This design was run with a modified .lib file in place of the original IHP SG13G2 PDK's. Gate delays, capacitances and power were changed (see the excerpt below), so these are not the results of the original IHP SG13G2. The PDK's .lef, .gds and wire RC files are unchanged.

### config.mk
export PLATFORM = ihp-sg13g2
export DESIGN_NAME = regfile_wb_arbiter
export DESIGN_NICKNAME = d
export VERILOG_FILES = /design/src/rtl/regfile_wb_arbiter.sv
export SDC_FILE = /design/constraint.sdc
export NUM_CORES = 1
export LEC_CHECK = 0
export ABC_CLOCK_PERIOD_IN_PS = 3550
export BUFFER_PORTS_ARGS = -buffer_cell sg13g2_buf_2
export CORE_UTILIZATION = 24
export DETAILED_ROUTE_END_ITERATION = 16
export GPL_ROUTABILITY_DRIVEN = 0
export LIB_FILES = /design/modified/sg13g2_stdcell_typ_1p20V_25C.lib
export SYNTH_ARGS = -nofsm -noshare
export SYNTH_HDL_FRONTEND = slang
export SYNTH_SLANG_ARGS = --single-unit
### constraint.sdc
create_clock -name clk -period 3.55 [get_ports clk]
set_input_delay 0.71 -clock clk [delete_from_list [all_inputs] [get_ports clk]]
set_output_delay 0.71 -clock clk [all_outputs]
set_load 0.1 [all_outputs]
### src/rtl/regfile_wb_arbiter.sv
`default_nettype none
//==============================================================================
// Module      : regfile_wb_arbiter
// Description : Shares the single register-file write port between an ALU
//               write-back source (A) and a load write-back source (B).
//               Round-robin arbitration uses valid/ready handshakes. A
//               registered write stage drives the register file, and a
//               per-register busy scoreboard is reserved at issue and
//               cleared at write-back acceptance.
//               Optional macro REGFILE_ARB_BYPASS_EN adds two bypass read
//               ports that expose the data being written this cycle.
// Revision    : 1.0 - initial release
//==============================================================================
module regfile_wb_arbiter #(
    parameter int DW   = 19,
    parameter int AW   = 3,
    parameter int NREG = 8
) (
    input  logic            clk,
    input  logic            rst,
    input  logic            a_valid,
    output logic            a_ready,
    input  logic [AW-1:0]   a_addr,
    input  logic [DW-1:0]   a_data,
    input  logic            b_valid,
    output logic            b_ready,
    input  logic [AW-1:0]   b_addr,
    input  logic [DW-1:0]   b_data,
    input  logic            rsv_valid,
    input  logic [AW-1:0]   rsv_addr,
`ifdef REGFILE_ARB_BYPASS_EN
    input  logic [AW-1:0]   byp_ra1,
    input  logic [AW-1:0]   byp_ra2,
    output logic            byp_hit1,
    output logic            byp_hit2,
    output logic [DW-1:0]   byp_data1,
    output logic [DW-1:0]   byp_data2,
`endif
    output logic [NREG-1:0] busy,
    output logic            wb_unexp,
    output logic            rf_we,
    output logic [AW-1:0]   rf_wa,
    output logic [DW-1:0]   rf_wd,
    output logic            rf_src
);

    // Round-robin pointer: 0 = A won the last contention, 1 = B did.
    logic            last_grant_q;
    logic            last_grant_d;

    logic [NREG-1:0] busy_q;
    logic [NREG-1:0] busy_d;
    logic            unexp_q;
    logic            unexp_d;

    logic            rf_we_q;
    logic [AW-1:0]   rf_wa_q;
    logic [DW-1:0]   rf_wd_q;
    logic            rf_src_q;

    logic            w_gnt_a;
    logic            w_gnt_b;
    logic            w_xfer;
    logic [AW-1:0]   w_win_addr;
    logic [DW-1:0]   w_win_data;

    // Grant: a lone requester always wins; on contention the source that did
    // not win last time wins. Ready depends only on valids, pointer and rst.
    always_comb begin
        w_gnt_a = 1'b0;
        w_gnt_b = 1'b0;
        if (!rst) begin
            if (a_valid && b_valid) begin
                w_gnt_a = last_grant_q;
                w_gnt_b = !last_grant_q;
            end else begin
                w_gnt_a = a_valid;
                w_gnt_b = b_valid;
            end
        end
    end

    assign a_ready    = w_gnt_a;
    assign b_ready    = w_gnt_b;
    assign w_xfer     = w_gnt_a || w_gnt_b;
    assign w_win_addr = w_gnt_b ? b_addr : a_addr;
    assign w_win_data = w_gnt_b ? b_data : a_data;

    // Pointer only moves when both sources competed, so the loser is next.
    always_comb begin
        last_grant_d = last_grant_q;
        if (!rst && a_valid && b_valid) begin
            last_grant_d = w_gnt_b;
        end
    end

    // Scoreboard next state: clear on accepted write-back, then apply the
    // reservation so a same-register set overrides the clear.
    always_comb begin
        busy_d = busy_q;
        if (w_xfer) begin
            busy_d[w_win_addr] = 1'b0;
        end
        if (rsv_valid) begin
            busy_d[rsv_addr] = 1'b1;
        end
        unexp_d = w_xfer && !busy_q[w_win_addr];
    end

    // Arbitration pointer and scoreboard state.
    always_ff @(posedge clk) begin
        if (rst) begin
            last_grant_q <= 1'b1;
            busy_q       <= '0;
            unexp_q      <= 1'b0;
        end else begin
            last_grant_q <= last_grant_d;
            busy_q       <= busy_d;
            unexp_q      <= unexp_d;
        end
    end

    // Write stage: capture the winning transfer; address/data/source hold
    // when idle so the regfile inputs stay quiet.
    always_ff @(posedge clk) begin
        if (rst) begin
            rf_we_q  <= 1'b0;
            rf_wa_q  <= '0;
            rf_wd_q  <= '0;
            rf_src_q <= 1'b0;
        end else begin
            rf_we_q <= w_xfer;
            if (w_xfer) begin
                rf_wa_q  <= w_win_addr;
                rf_wd_q  <= w_win_data;
                rf_src_q <= w_gnt_b;
            end
        end
    end

    assign busy     = busy_q;
    assign wb_unexp = unexp_q;
    assign rf_we    = rf_we_q;
    assign rf_wa    = rf_wa_q;
    assign rf_wd    = rf_wd_q;
    assign rf_src   = rf_src_q;

`ifdef REGFILE_ARB_BYPASS_EN
    // The regfile read still returns the old value until the write edge, so
    // decode takes the in-flight write data on an address match.
    assign byp_hit1  = rf_we_q && (rf_wa_q == byp_ra1);
    assign byp_hit2  = rf_we_q && (rf_wa_q == byp_ra2);
    assign byp_data1 = rf_wd_q;
    assign byp_data2 = rf_wd_q;
`endif

endmodule
`default_nettype wire

### ihp-sg13g2_excerpts/config.mk
# Excerpt of ihp-sg13g2/config.mk
# The design's config.mk overrides what is set with ?=.
export DONT_USE_CELLS += \
sg13g2_lgcp_1 \
sg13g2_sighold \
sg13g2_slgcp_1 \
sg13g2_dfrbp_2
export CORE_MARGIN ?= 17.5
export PLACE_DENSITY ?= 0.65
export MIN_ROUTING_LAYER    ?= Metal2
export MAX_ROUTING_LAYER    ?= Metal5
### ihp-sg13g2_excerpts/tech.lef
# Excerpt of ihp-sg13g2/lef/sg13g2_tech.lef
LAYER Metal2
  TYPE ROUTING ;
  DIRECTION VERTICAL ;
  PITCH 0.48 ;
  WIDTH 0.20 ;
END Metal2
LAYER Metal3
  TYPE ROUTING ;
  DIRECTION HORIZONTAL ;
  PITCH 0.42 ;
  WIDTH 0.20 ;
END Metal3
LAYER Metal4
  TYPE ROUTING ;
  DIRECTION VERTICAL ;
  PITCH 0.48 ;
  WIDTH 0.20 ;
END Metal4
LAYER Metal5
  TYPE ROUTING ;
  DIRECTION HORIZONTAL ;
  PITCH 0.42 ;
  WIDTH 0.20 ;
END Metal5
# Excerpt of ihp-sg13g2/lef/sg13g2_stdcell.lef
SITE CoreSite
  CLASS CORE ;
  SIZE 0.48 BY 3.78 ;
END CoreSite
### ihp-sg13g2_excerpts/setRC.tcl
# Excerpt of ihp-sg13g2/setRC.tcl
# kohm/um and pF/um, for estimates until the routed wires are extracted.
set_layer_rc -layer Metal2 -resistance 2.53519E-03 -capacitance 1.69121E-04
set_layer_rc -layer Metal3 -resistance 1.54329E-03 -capacitance 1.82832E-04
set_layer_rc -layer Metal4 -resistance 6.31424E-04 -capacitance 1.66454E-04
set_layer_rc -layer Metal5 -resistance 6.84051E-04 -capacitance 8.57431E-05
set_wire_rc -signal -resistance 2.07259E-03 -capacitance 1.73072E-04
set_wire_rc -clock -resistance 2.48603E-03 -capacitance 1.44812E-04
### ihp-sg13g2_excerpts/modified/cells.lib
/* modified .lib: these are not the original PDK's values */
/* Excerpt of the modified library that the flow read. It holds, for a selection of cell families,
   the type with the most total area after synthesis of run 1. It also covers part of the worst
   setup path after synthesis of run 1. Delay tables are given for some arcs of that path, cut to
   the rows and columns near its slews and loads. Further tables are examples, with their first few
   index points only. Everything else is left out. */
/* /design/modified/sg13g2_stdcell_typ_1p20V_25C.lib (modified) */
library (sg13g2_stdcell_typ_1p20V_25C) {
  delay_model : table_lookup;
  capacitive_load_unit (1,pf);
  leakage_power_unit : "1pW";
  time_unit : "1ns";
  voltage_unit : "1V";
  nom_voltage : 1.2;
  power_lut_template (POWER_7x7ds1) {
    variable_1 : input_transition_time;
    variable_2 : total_output_net_capacitance;
  }
  lu_table_template (TIMING_DELAY_7x7ds1) {
    variable_1 : input_net_transition;
    variable_2 : total_output_net_capacitance;
  }
  power_lut_template (passive_POWER_7x1ds1) {
    variable_1 : input_transition_time;
  }
  cell (sg13g2_a21oi_1) {
    area : 9.072;
    cell_leakage_power : 77.8444;
    pin (Y) {
      direction : "output";
      function : "!((A1*A2)+B1)";
      max_capacitance : 0.3;
      timing () {
        related_pin : "A1";
        timing_sense : negative_unate;
        timing_type : combinational;
        cell_rise (TIMING_DELAY_7x7ds1) {
          index_1 ("0.0186, 0.0966");
          index_2 ("0.001, 0.0234");
          values ( \
            "0.0492557, 0.187638", \
            "0.0762802, 0.22172" \
          );
        }
      }
    }
    pin (A1) {
      direction : "input";
      capacitance : 0.00301392;
    }
    pin (A2) {
      direction : "input";
      capacitance : 0.00304949;
    }
    pin (B1) {
      direction : "input";
      capacitance : 0.00287829;
    }
  }
  cell (sg13g2_and2_1) {
    area : 9.072;
    cell_leakage_power : 134.858;
    pin (X) {
      direction : "output";
      function : "(A*B)";
      max_capacitance : 0.3;
      timing () {
        related_pin : "A";
        timing_sense : positive_unate;
        timing_type : combinational;
        cell_rise (TIMING_DELAY_7x7ds1) {
          index_1 ("0.0186, 0.0966, 0.174");
          index_2 ("0.001, 0.0234");
          values ( \
            "0.0835348, 0.170203", \
            "0.124094, 0.211989", \
            "0.15071, 0.239646" \
          );
        }
      }
    }
    pin (A) {
      direction : "input";
      capacitance : 0.00180522;
    }
    pin (B) {
      direction : "input";
      capacitance : 0.00180065;
    }
  }
  cell (sg13g2_buf_1) {
    area : 7.2576;
    cell_leakage_power : 105.904;
    pin (X) {
      direction : "output";
      function : "A";
      max_capacitance : 0.3;
    }
    pin (A) {
      direction : "input";
      capacitance : 0.00233129;
    }
  }
  cell (sg13g2_buf_16) {
    area : 45.36;
    pin (X) {
      direction : "output";
      function : "A";
      max_capacitance : 4.8;
      timing () {
        related_pin : "A";
        timing_sense : positive_unate;
        timing_type : combinational;
        cell_fall (TIMING_DELAY_7x7ds1) {
          index_1 ("0.0186, 0.0966, 0.174");
          index_2 ("0.001, 0.3744, 0.624");
          values ( \
            "0.0732226, 0.15029, 0.191762", \
            "0.116182, 0.19475, 0.23612", \
            "0.144705, 0.225642, 0.267151" \
          );
        }
      }
    }
    pin (A) {
      direction : "input";
      capacitance : 0.0175614;
    }
  }
  cell (sg13g2_buf_2) {
    area : 9.072;
    pin (X) {
      direction : "output";
      function : "A";
      max_capacitance : 0.6;
      timing () {
        related_pin : "A";
        timing_sense : positive_unate;
        timing_type : combinational;
        cell_fall (TIMING_DELAY_7x7ds1) {
          index_1 ("0.0186, 0.0966");
          index_2 ("0.001, 0.0468, 0.078");
          values ( \
            "0.0708153, 0.142179, 0.182939", \
            "0.112901, 0.185773, 0.226632" \
          );
        }
      }
    }
    pin (A) {
      direction : "input";
      capacitance : 0.00269784;
    }
  }
  cell (sg13g2_dfrbpq_1) {
    area : 48.9888;
    cell_leakage_power : 280.784;
    pin (Q) {
      direction : "output";
      function : "IQ";
      max_capacitance : 0.3;
      timing () {
        related_pin : "CLK";
        timing_sense : non_unate;
        timing_type : rising_edge;
        cell_rise (TIMING_DELAY_7x7ds1) {
          index_1 ("0.0186, 0.0966");
          index_2 ("0.001, 0.0234, 0.039");
          values ( \
            "0.167254, 0.237065, 0.283413", \
            "0.207455, 0.277881, 0.324353" \
          );
        }
      }
    }
    pin (CLK) {
      direction : "input";
      capacitance : 0.00254811;
      internal_power () {
        rise_power (passive_POWER_7x1ds1) {
          index_1 ("0.0186, 0.0966, 0.174");
          values ( \
            "0.00751182, 0.00724914, 0.00726709" \
          );
        }
      }
    }
    pin (D) {
      direction : "input";
      capacitance : 0.00130605;
    }
    pin (RESET_B) {
      direction : "input";
      capacitance : 0.00467973;
    }
    ff (IQ,IQN) {
      clear : "RESET_B'";
      clocked_on : "CLK";
      next_state : "D";
    }
  }
  cell (sg13g2_inv_1) {
    area : 5.4432;
    cell_leakage_power : 35.9118;
    pin (Y) {
      direction : "output";
      function : "!(A)";
      max_capacitance : 0.3;
      timing () {
        related_pin : "A";
        timing_sense : negative_unate;
        timing_type : combinational;
        cell_rise (TIMING_DELAY_7x7ds1) {
          index_1 ("0.0966, 0.174");
          index_2 ("0.039, 0.0648, 0.108");
          values ( \
            "0.139597, 0.1976, 0.294393", \
            "0.171102, 0.231622, 0.328743" \
          );
        }
      }
    }
    pin (A) {
      direction : "input";
      capacitance : 0.00203589;
    }
  }
  cell (sg13g2_mux2_1) {
    area : 18.144;
    cell_leakage_power : 229.095;
    pin (X) {
      direction : "output";
      function : "(!S*A0)+(S*A1)";
      max_capacitance : 0.3;
      timing () {
        related_pin : "A0";
        timing_sense : positive_unate;
        timing_type : combinational;
        cell_rise (TIMING_DELAY_7x7ds1) {
          index_1 ("0.0186, 0.0966, 0.174");
          index_2 ("0.001, 0.0234");
          values ( \
            "0.0863164, 0.163473", \
            "0.125117, 0.202637", \
            "0.151521, 0.230016" \
          );
        }
      }
      internal_power () {
        related_pin : "S";
        rise_power (POWER_7x7ds1) {
          index_1 ("0.0186, 0.0966");
          index_2 ("0.001, 0.0234");
          values ( \
            "0.00735218, 0.00766047", \
            "0.0072782, 0.00757085" \
          );
        }
      }
    }
    pin (A0) {
      direction : "input";
      capacitance : 0.00297519;
    }
    pin (A1) {
      direction : "input";
      capacitance : 0.00308653;
    }
    pin (S) {
      direction : "input";
      capacitance : 0.00540383;
    }
  }
  cell (sg13g2_nand2_1) {
    area : 7.2576;
    cell_leakage_power : 62.5591;
    pin (Y) {
      direction : "output";
      function : "!(A*B)";
      max_capacitance : 0.3;
    }
    pin (A) {
      direction : "input";
      capacitance : 0.00308795;
    }
    pin (B) {
      direction : "input";
      capacitance : 0.00318659;
    }
  }
  cell (sg13g2_nand3_1) {
    area : 9.072;
    pin (Y) {
      direction : "output";
      function : "!(A*B*C)";
      max_capacitance : 0.3;
      timing () {
        related_pin : "C";
        timing_sense : negative_unate;
        timing_type : combinational;
        cell_fall (TIMING_DELAY_7x7ds1) {
          index_1 ("0.0186, 0.0966, 0.174");
          index_2 ("0.001, 0.0234");
          values ( \
            "0.0560081, 0.188663", \
            "0.081235, 0.219288", \
            "0.0978912, 0.245179" \
          );
        }
      }
    }
    pin (A) {
      direction : "input";
      capacitance : 0.00308135;
    }
    pin (B) {
      direction : "input";
      capacitance : 0.00322015;
    }
    pin (C) {
      direction : "input";
      capacitance : 0.00318771;
    }
  }
  cell (sg13g2_nor2_1) {
    area : 7.2576;
    cell_leakage_power : 75.4604;
    pin (Y) {
      direction : "output";
      function : "!(A+B)";
      max_capacitance : 0.3;
      timing () {
        related_pin : "A";
        timing_sense : negative_unate;
        timing_type : combinational;
        cell_rise (TIMING_DELAY_7x7ds1) {
          index_1 ("0.0186, 0.0966, 0.174");
          index_2 ("0.001, 0.0234, 0.039");
          values ( \
            "0.0310414, 0.127959, 0.194395", \
            "0.0485518, 0.15099, 0.21765", \
            "0.0580663, 0.171085, 0.238595" \
          );
        }
      }
      internal_power () {
        related_pin : "B";
        rise_power (POWER_7x7ds1) {
          index_1 ("0.0186, 0.0966, 0.174");
          index_2 ("0.001, 0.0234, 0.039");
          values ( \
            "0.00156733, 0.00186049, 0.00186224", \
            "0.0015088, 0.00168276, 0.00170768", \
            "0.00161692, 0.00166724, 0.0016806" \
          );
        }
      }
    }
    pin (A) {
      direction : "input";
      capacitance : 0.00261498;
    }
    pin (B) {
      direction : "input";
      capacitance : 0.00251039;
    }
  }
  cell (sg13g2_o21ai_1) {
    area : 9.072;
    cell_leakage_power : 112.71;
    pin (Y) {
      direction : "output";
      function : "!((A1+A2)*B1)";
      max_capacitance : 0.3;
      timing () {
        related_pin : "A1";
        timing_sense : negative_unate;
        timing_type : combinational;
        cell_rise (TIMING_DELAY_7x7ds1) {
          index_1 ("0.0186, 0.0966, 0.174");
          index_2 ("0.001, 0.0234");
          values ( \
            "0.0815466, 0.272825", \
            "0.116325, 0.312359", \
            "0.138938, 0.346193" \
          );
        }
      }
    }
    pin (A1) {
      direction : "input";
      capacitance : 0.00350641;
    }
    pin (A2) {
      direction : "input";
      capacitance : 0.00347422;
    }
    pin (B1) {
      direction : "input";
      capacitance : 0.00333802;
    }
  }
  cell (sg13g2_or2_1) {
    area : 9.072;
    cell_leakage_power : 66.6391;
    pin (X) {
      direction : "output";
      function : "(A+B)";
      max_capacitance : 0.3;
      timing () {
        related_pin : "A";
        timing_sense : positive_unate;
        timing_type : combinational;
        cell_rise (TIMING_DELAY_7x7ds1) {
          index_1 ("0.0186, 0.0966");
          index_2 ("0.001, 0.0234, 0.039");
          values ( \
            "0.0749677, 0.162714, 0.220479", \
            "0.124395, 0.212837, 0.270674" \
          );
        }
      }
    }
    pin (A) {
      direction : "input";
      capacitance : 0.00219719;
    }
    pin (B) {
      direction : "input";
      capacitance : 0.00204444;
    }
  }
  cell (sg13g2_tiehi) {
    area : 7.2576;
    cell_leakage_power : 29.033;
    pin (L_HI) {
      direction : "output";
      function : "1";
    }
  }
  cell (sg13g2_xnor2_1) {
    area : 14.5152;
    cell_leakage_power : 157.761;
    pin (Y) {
      direction : "output";
      function : "!(A^B)";
      max_capacitance : 0.3;
      timing () {
        related_pin : "A";
        timing_sense : non_unate;
        timing_type : combinational;
        cell_rise (TIMING_DELAY_7x7ds1) {
          index_1 ("0.0186, 0.0966, 0.174");
          index_2 ("0.001, 0.0234");
          values ( \
            "0.0598357, 0.205057", \
            "0.0901316, 0.240441", \
            "0.108952, 0.271004" \
          );
        }
      }
    }
    pin (A) {
      direction : "input";
      capacitance : 0.00607153;
    }
    pin (B) {
      direction : "input";
      capacitance : 0.00549537;
    }
  }
}
Results with the modified .lib:
# The excerpt's cells in the synthesized netlist of run 1
synth_cells_by_type:
  columns: ["cell", "count", "area_um2"]
  rows:
  - ["dfrbpq_1", 34, 1665.6]
  - ["mux2_1", 26, 471.7]
  - ["nor2_1", 43, 312.1]
  - ["a21oi_1", 13, 117.9]
  - ["o21ai_1", 13, 117.9]
  - ["nand2_1", 9, 65.3]
  - ["buf_1", 8, 58.1]
  - ["inv_1", 9, 49.0]
  - ["buf_16", 1, 45.4]
  - ["nand3_1", 5, 45.4]
  - ["and2_1", 2, 18.1]
  - ["buf_2", 2, 18.1]
  - ["xnor2_1", 1, 14.5]
  - ["or2_1", 1, 9.1]
  - ["tiehi", 1, 7.3]
  - ["types not in the excerpt (9)", 36, 359.3]
  - ["all cells", 204, 3374.8]

# Cell delays on the worst setup path before layout of run 1
# Ideal clock, no wire load.
synth_path_start:
  kind: "input to output"
  port_arrival_ns: 0.7100
synth_arcs:
  columns: ["cell", "pins", "edges", "in_slew_ns", "fanout", "load_cap_pF", "arc_delay_ns"]
  rows:
  - ["nand2_2", "B to Y", "fall to rise", 0.0000, 1, 0.0033, 0.0215]
  - ["nand3_1", "C to Y", "rise to fall", 0.0201, 1, 0.0036, 0.0722]
  - ["buf_4", "A to X", "fall to fall", 0.0538, 4, 0.0333, 0.1182]
  - ["buf_16", "A to X", "fall to fall", 0.0474, 10, 0.0377, 0.0967]
  - ["buf_2", "A to X", "fall to fall", 0.0278, 10, 0.0481, 0.1490]
  - ["inv_1", "A to Y", "fall to rise", 0.0973, 1, 0.1000, 0.2768]
synth_capture:
  arrival_ns: 1.4444
  required_ns: 2.8400
  slack_ns: 1.3956

Results with the modified .lib:
==> results of run 1 <==
[worst reg2reg max path: stages (launching register included)]
cell	delay, ps
sg13g2_dfrbpq_1	210
sg13g2_nand2_2	40
sg13g2_nand3_1	50
sg13g2_buf_1	170
sg13g2_buf_1	240
sg13g2_mux2_1	280
sg13g2_or2_1	190
sg13g2_o21ai_1	130
sg13g2_a21oi_1	90
[through the flow]
step,std cells,util (%),hold WS (ps),setup slack (ps)
after global placement,326,31.6,278,1490
after detailed placement,326,31.6,280,1410
final,341,32.9,294,1580
after CTS,341,32.9,296,1560
after global routing,341,32.9,307,1530
after floorplan,237,-,378,1400
[flip-flops by register name (all words and copies together), names as in the netlist]
name and count:
rf_wd 19, busy 8, rf_wa 3, last_grant_q 1, rf_src 1, rf_we 1
wb_unexp 1
[layer usage]
metal	up-vias	track usage (%)	share of wire, %
Metal1	952	-	-
Metal2	741	13.1	59
Metal3	12	6.89	41
Metal5	-	0	0
Metal4	0	0	0.51
[cells by family (layout without fill, tap and decap cells)]
kind of cell / count (synthesis) / after routing
AOI/OAI and AO/OA: 28 / 28
other: 1 / 34
and+or+nand+nor: 91 / 91
buffers and inverters: 22 / 126
muxes: 27 / 27
xor gates and xnor gates: 1 / 1
DFF: 34 / 34
[cell usage after synthesis]
cell	instances	area, um^2
sg13g2_o21ai_1	13	118
sg13g2_inv_1	9	49.0
sg13g2_dfrbpq_1	34	1670
sg13g2_nand4_1	1	10.9
sg13g2_tiehi	1	7.26
sg13g2_a221oi_1	2	29.0
sg13g2_nand2b_1	1	9.07
sg13g2_and2_1	2	18.1
sg13g2_buf_16	1	45.4
sg13g2_buf_2	2	18.1
sg13g2_inv_4	1	10.9
sg13g2_mux2_1	26	472
sg13g2_mux2_2	1	20.0
sg13g2_nand2_2	1	10.9
sg13g2_nor3_1	21	191
sg13g2_buf_4	1	14.5
sg13g2_xnor2_1	1	14.5
sg13g2_nand3_1	5	45.4
sg13g2_a21oi_1	13	118
sg13g2_or2_1	1	9.07
sg13g2_buf_1	8	58.1
sg13g2_nor2b_1	7	63.5
sg13g2_nor2_1	43	312
sg13g2_nand2_1	9	65.3
[layout by cell type (no fill, tap or decap), drive strengths merged]
cell type,count
dfrbpq,34
nor2,43
nand4,1
mux2,27
nand2,10
nand3,5
xnor2,1
or2,1
buf,116
nor2b,7
a21oi,13
nor3,21
tiehi,34
inv,10
o21ai,13
nand2b,1
a221oi,2
and2,2
[power by group through the flow]
stage	clock network, W	logic, W	registers [W]
final	0.000172	0.000182	0.000379
after detailed placement	0	0.000183	0.000383
after global placement	0	0.000182	0.000383
after floorplan	0	0.0000572	0.000463
after global routing	0.000196	0.000195	0.000381
after CTS	0.000180	0.000184	0.000379
[worst paths after layout]
kind              slack [ps]         start  cells past startpoint   endpoint
setup / recovery        1580       a_valid                      5    b_ready
hold / removal           290     rf_wd[16]                      2  rf_wd[16]
setup reg to reg        2030  last_grant_q                      8    busy[0]
hold reg to reg          290     rf_wd[16]                      2  rf_wd[16]
[area by class of cell]
class                   count  share of cell area, %
flip-flops and latches     34                   36.6
multi-input cells         147                   33.1
repair buffers            101                   19.5
tie cells                  34                   5.42
clock buffers              15                   4.07
inverters                  10                   1.32
==> out/qor.tcl, run 1 <==
set qor(synth_comb_area_leader) {simple AND/OR/NAND/NOR gates}
set qor(wl_um) 8300
set qor(n_fill_cell) 952
set qor(maxCapViolCount) 0
set qor(grt_max_degree) 9
set qor(cpMostUsedCell) {sg13g2_buf_2}
set qor(root_buffer) {sg13g2_buf_4}
set qor(post_synthesis_area_per_instance_um2) 16.5
set qor(layout.area.seq_mm2) 0.00167
set qor(total_metal4_wirelength_after_detailed_routing_um) 42
set qor(netSwitchingFraction_pct) 32.6
set qor(worst-path-max-fanout) 4
set qor(req_time_crit_path_ps) 2840
set qor(critical_path.cell_chain) {buf_2 -> nand2_2 -> nand3_1 -> inv_1 -> buf_2}
set qor(io_buffers) 86
set qor(critical_path.top_delay_family) {buffers and inverters}
set qor(areaGrowthSynthToFinish_pct) 34.9
set qor(synth_seq_area_share_pct) 49.4
set qor(combinationalPowerShare_pct) 24.8
set qor(instance_area_at_placement_mm2) 0.00437
set qor(cts.reportedPaths.clkPinSlew_ps) 50
set qor(ctsHtreeMaxLevel) 3
set qor(crit_slowest_cell) {sg13g2_buf_2}
set qor(wl_metal2_um) 4880
set qor(switching_power_w) 0.000239
set qor(synth.mux.area_fraction_pct) 14.6
set qor(setup-violations-final) 0
set qor(power.share.sequential_pct) 51.7
set qor(detailedPlacementHpwl_um) 6930
set qor(vias_per_cell) 5.00
set qor(post_synth_num_cell_types) 24
set qor(tapcell_cnt) 0
set qor(timing_max_transition_violations_final) 0
set qor(final_layout_size_suffix_gt1_share_pct) 30.5
set qor(finalCritPeriodShare_pct) 55.4
set qor(power_density_mw_per_mm2) 161
set qor(path_buf_inv) 3
set qor(antenna_violations_before_repair) 0
set qor(num_vias) 1705
set qor(count_of_antenna_diodes_in_the_layout) 0
set qor(worst-slew-pin-transition_ps) 289
set qor(ir_worst_vdd_mv) 1.34
set qor(ioPinCount) 87
set qor(power.static_leakage_nw) 316
set qor(fmax_ghz) 0.508
set qor(post_cts.resized_instances) 0
set qor(numClockSinks) 34
set qor(timing.critical_path.to_type) {primary output}
set qor(power.share.clock_pct) 23.5
set qor(metal3_length_um) 3370
set qor(p_total_w) 0.000733
set qor(detail-route-antenna-nets) 0
set qor(initialDrtViolationCount) 70
set qor(track_usage_pct) 4.81
set qor(synth_xor_area_share_pct) 0.430
set qor(core-area_mm2) 0.0138
set qor(grt_remaining_overflow) 0
set qor(core.rowCount) 31
set qor(first_global_vias) 1770
set qor(finalWorstPathRequiredPeriod_ps) 1970
set qor(route.detailed.drc) 0
set qor(synth_compound_gate_area_share_pct) 7.85
set qor(finalClockSkew_ps) 4.02
set qor(dieHeight_um) 154
set qor(cp_startpoint_kind) {primary input}
set qor(cts.path.max_buffers) 2
set qor(numCtsBuffers) 9
set qor(cts_hold_repair.buffers) 0
set qor(post_synth_and_or_nand_nor_area_fraction_pct) 21.8
set qor(synth.cell_area_mm2) 0.00337
set qor(tns_ps) 0
set qor(hold_path.class) {flip-flop to flip-flop}
set qor(finalInstanceArea_mm2) 0.00455
set qor(net_count_final) 389
set qor(post_cts.repair.setup_buffers) 0
set qor(synthesis.instances) 204
set qor(worst_skew_pair.late_latency_ps) 260
set qor(finalHoldViolCount) 0
set qor(cellInternalPower_w) 0.000493
set qor(multiInputGateArea_mm2) 0.00151
set qor(start_util_pct) 24.4
set qor(synth.ff_latch_count) 34
set qor(cp_slowest_stage_delay_ps) 270
set qor(drv_fanout) 0
set qor(critPathKind) {primary input to primary output}
set qor(setup_repair_after_global_routing_missed_its_margin) {false}
set qor(tritoncts) {done}
set qor(timing.critical_path.arrival_ps) 1260
set qor(drt_first_pass_iters) 4
set qor(global_route_wire_length_before_repair_um) 12400
set qor(fp.dieArea_mm2) 0.0236
set qor(max_slew_margin_pct) 88.5
set qor(die_w_um) 154
set qor(wire_length_per_cell_after_detailed_routing_um) 24.3
set qor(yosysWarningCount) 1
set qor(run_status) {finished clean}
Power figures use the tool's default switching activity.
==> run 2: changes to the inputs <==
--- a/config.mk
+++ b/config.mk
@@ -5,7 +5,8 @@
 export SDC_FILE = /design/constraint.sdc
 export NUM_CORES = 1
 export LEC_CHECK = 0
-export ABC_CLOCK_PERIOD_IN_PS = 3550
+export ABC_AREA = 1
+export ABC_CLOCK_PERIOD_IN_PS = 1600
 export BUFFER_PORTS_ARGS = -buffer_cell sg13g2_buf_2
 export CORE_UTILIZATION = 24
 export DETAILED_ROUTE_END_ITERATION = 16
==> constraint.sdc (replaced) <==
create_clock -name clk -period 1.6 [get_ports clk]
set_input_delay 0.32 -clock clk [delete_from_list [all_inputs] [get_ports clk]]
set_output_delay 0.32 -clock clk [all_outputs]
set_load 0.1 [all_outputs]
Results with the modified .lib:
==> run 2 against run 1 <==
  * Wire length increased by 4.8%
  * Non-clock buffer count increased by 8
  * Final cell count increased by 17%
  * Setup slack got worse by 1200 ps
  * Global-route usage increased by 0.14 points
  * Core utilization increased by 1.0 points
  * Count of clock-buffer cells in the layout unchanged
  * Sequential share of layout area decreased by 2.0 points
  * Via count increased by 17%
  * Synthesized cell count increased by 25%
  * Clock power increased by 120%
  * Critical path type is now flip-flop to primary output
==> out/qor.tcl, run 2 <==
set qor(hold_path.class) {primary input to flip-flop}
set qor(track_usage_pct) 4.95 ;# +0.14 points
set qor(finalCritPeriodShare_pct) 75.7
set qor(synthMostInstantiatedCell) {sg13g2_nor2_1}
set qor(worst-slew-pin-transition_ps) 263 ;# -26.4 ps
set qor(grt_max_degree) 9 ;# unchanged
set qor(timing_max_transition_violations_final) 0 ;# unchanged
set qor(max_slew_margin_pct) 89.5 ;# +1.1 points
set qor(crit_slowest_cell) {sg13g2_dfrbpq_1}
set qor(synth.cell_area_mm2) 0.00353 ;# +4.5%
set qor(core-area_mm2) 0.0142 ;# +2.4%
set qor(die_w_um) 156 ;# +1.7%
set qor(fmax_ghz) 0.825
set qor(num_vias) 1996 ;# +17%
set qor(tns_ps) 0 ;# unchanged
set qor(root_buffer) {sg13g2_buf_4}
set qor(initialDrtViolationCount) 122 ;# +74%
set qor(critical_path.cell_chain) {inv_1 -> nor2_2 -> nor2_2 -> buf_4 -> buf_16}
set qor(drt_first_pass_iters) 4 ;# unchanged
set qor(finalClockSkew_ps) 3.10 ;# -0.925 ps
set qor(instance_area_at_placement_mm2) 0.00462 ;# +5.9%
set qor(most-common-layout-cells) {93 x sg13g2_buf_2, 70 x sg13g2_nor2_1, 51 x sg13g2_nor3_1}
set qor(power.static_leakage_nw) 318 ;# +0.62%
set qor(cpMostUsedCell) {sg13g2_nor2_2}
set qor(net_count_final) 446 ;# +15%
set qor(worst-path-max-fanout) 7 ;# +3
set qor(synth.area.top_cells) {sg13g2_dfrbpq_1 47%, sg13g2_nor2_1 14%, sg13g2_nor3_1 13%}
set qor(synth_seq_area_share_pct) 47.2 ;# -2.1 points
set qor(worst_skew_pair.late_latency_ps) 270 ;# about the same
set qor(detail-route-antenna-nets) 0 ;# unchanged
set qor(ctsHtreeMaxLevel) 3 ;# unchanged
set qor(grt_remaining_overflow) 0 ;# unchanged
set qor(yosysWarningCount) 1 ;# unchanged
set qor(setup_repair_after_global_routing_missed_its_margin) {false}
set qor(n_fill_cell) 980 ;# +2.9%
set qor(start_util_pct) 24.9 ;# +0.49 points
set qor(list_of_most_frequent_post_synthesis_cells) {70 x sg13g2_nor2_1, 51 x sg13g2_nor3_1, 34 x sg13g2_dfrbpq_1, 30 x sg13g2_a21oi_1, 19 x sg13g2_inv_1}
set qor(power_density_mw_per_mm2) 338 ;# +110%
set qor(synth_top_cell_area_share_pct) 47.2 ;# -2.1 points
set qor(final_layout_size_suffix_gt1_share_pct) 29.6 ;# -0.85 points
set qor(areaGrowthSynthToFinish_pct) 36.4
set qor(post_cts.repair.setup_buffers) 0 ;# unchanged
set qor(mostFrequentLayoutCell) {sg13g2_buf_2}
set qor(largest_reg_flops) 19 ;# unchanged
set qor(cp_startpoint_kind) {flip-flop}
set qor(wl_um) 8690 ;# +4.8%
set qor(numCtsBuffers) 9 ;# unchanged
set qor(path_buf_inv) 3 ;# unchanged
set qor(maxCapViolCount) 0 ;# unchanged
set qor(route.detailed.drc) 0 ;# unchanged
set qor(synthesis.instances) 256 ;# +25%
set qor(timing.critical_path.to_type) {primary output}
set qor(post_synthesis_area_per_instance_um2) 13.8 ;# -17%
set qor(first_global_vias) 2042 ;# +15%
set qor(critPathKind) {flip-flop to primary output}
set qor(wire_length_per_cell_after_detailed_routing_um) 21.8 ;# -10%
set qor(dieHeight_um) 156 ;# +1.7%
set qor(finalInstanceArea_mm2) 0.00481 ;# +5.7%
set qor(setup-violations-final) 0 ;# unchanged
set qor(ioPinCount) 87 ;# unchanged
set qor(run_status) {finished clean}
set qor(finalWorstPathRequiredPeriod_ps) 1210
set qor(synth_flop_cell) {sg13g2_dfrbpq_1}
set qor(post_synth_num_cell_types) 18 ;# -25%
set qor(fp.dieArea_mm2) 0.0244 ;# +3.5%
set qor(count_of_antenna_diodes_in_the_layout) 0 ;# unchanged
set qor(timing.critical_path.arrival_ps) 890 ;# -370 ps
set qor(critical_path.top_delay_family) {buffers and inverters}
set qor(numClockSinks) 34 ;# unchanged
set qor(core.rowCount) 31 ;# unchanged
set qor(io_buffers) 86 ;# unchanged
set qor(drv_fanout) 0 ;# unchanged
set qor(tritoncts) {done}
set qor(global_route_wire_length_before_repair_um) 13200 ;# +6.9%
set qor(synth.ff_latch_count) 34 ;# unchanged
set qor(netlist.top_cell.by_area) {sg13g2_dfrbpq_1}
set qor(vias_per_cell) 5.02 ;# +0.30%
set qor(detailedPlacementHpwl_um) 7170 ;# +3.5%
set qor(finalHoldViolCount) 0 ;# unchanged
set qor(post_cts.resized_instances) 0 ;# unchanged
set qor(cts.path.max_buffers) 2 ;# unchanged
set qor(cp_slowest_stage_delay_ps) 180 ;# -90 ps
set qor(cts.reportedPaths.clkPinSlew_ps) 50 ;# about the same
set qor(ir_worst_vdd_mv) 2.35 ;# +76%
set qor(antenna_violations_before_repair) 0 ;# unchanged
set qor(req_time_crit_path_ps) 1280 ;# -1560 ps
set qor(tapcell_cnt) 0 ;# unchanged
set qor(cts_hold_repair.buffers) 0 ;# unchanged
## run 2: changes by cell type after synthesis, moves of 8 or more
cell,previous run,this run
sg13g2_mux2_1,26,0
sg13g2_o21ai_1,13,0
sg13g2_a21oi_1,13,30
sg13g2_inv_1,9,19
sg13g2_nor3_1,21,51
sg13g2_nor4_1,0,8
sg13g2_nor2_1,43,70
## run 2: worst paths after layout
kind,from,end,slack (ps),depth (start not counted)
worst max-delay path,last_grant_q,b_ready,390,5
worst min-delay path,rst,rf_wd[18],200,2
worst max register to register,last_grant_q,wb_unexp,530,12
worst min register to register,rf_wa[2],rf_wa[2],300,2
## run 2: where the power goes
group | total, W | internal, W | switching (W)
Clock | 0.000380 | 0.000177 | 0.000203
Sequential | 0.000838 | 0.000822 | 0.0000159
Combinational | 0.000408 | 0.0000894 | 0.000319
## run 2: per-stage QoR
step | power [W] | hold WS (ps) | std cells | setup WS, ps | util (%)
floorplan | 0.00115 | 352 | 289 | 160 | -
global placement | 0.00125 | 285 | 383 | 336 | 32.6
detailed placement | 0.00126 | 285 | 383 | 290 | 32.6
CTS | 0.00165 | 186 | 398 | 355 | 33.9
global route | 0.00172 | 190 | 398 | 284 | 33.9
finish | 0.00163 | 198 | 398 | 389 | 33.9
## run 2: area by class of cell
type                            instances  area (um^2)  share of cell area (%)
Sequential cell                        34         1670                    34.6
Multi-Input combinational cell        185         1580                    32.9
Timing Repair Buffer                  109         1010                    21.0
Tie cell                               34          247                    5.13
Clock buffer                           15          185                    3.85
Inverter                               21          118                    2.45
## run 2: logic make-up after synthesis
group                  synth area share (%)
AOI/OAI and AO/OA                      8.13
other                                 0.206
and+or+nand+nor                        36.8
buffers and inverters                  7.66
DFF                                    47.2
## run 2: metal layers
metal,GRT usage (%),routed length (um),vias to the layer above
Metal1,-,-,1115
Metal2,12.8,4970,861
Metal3,7.48,3580,20
Metal4,0.131,144,0
Metal5,0,0,-
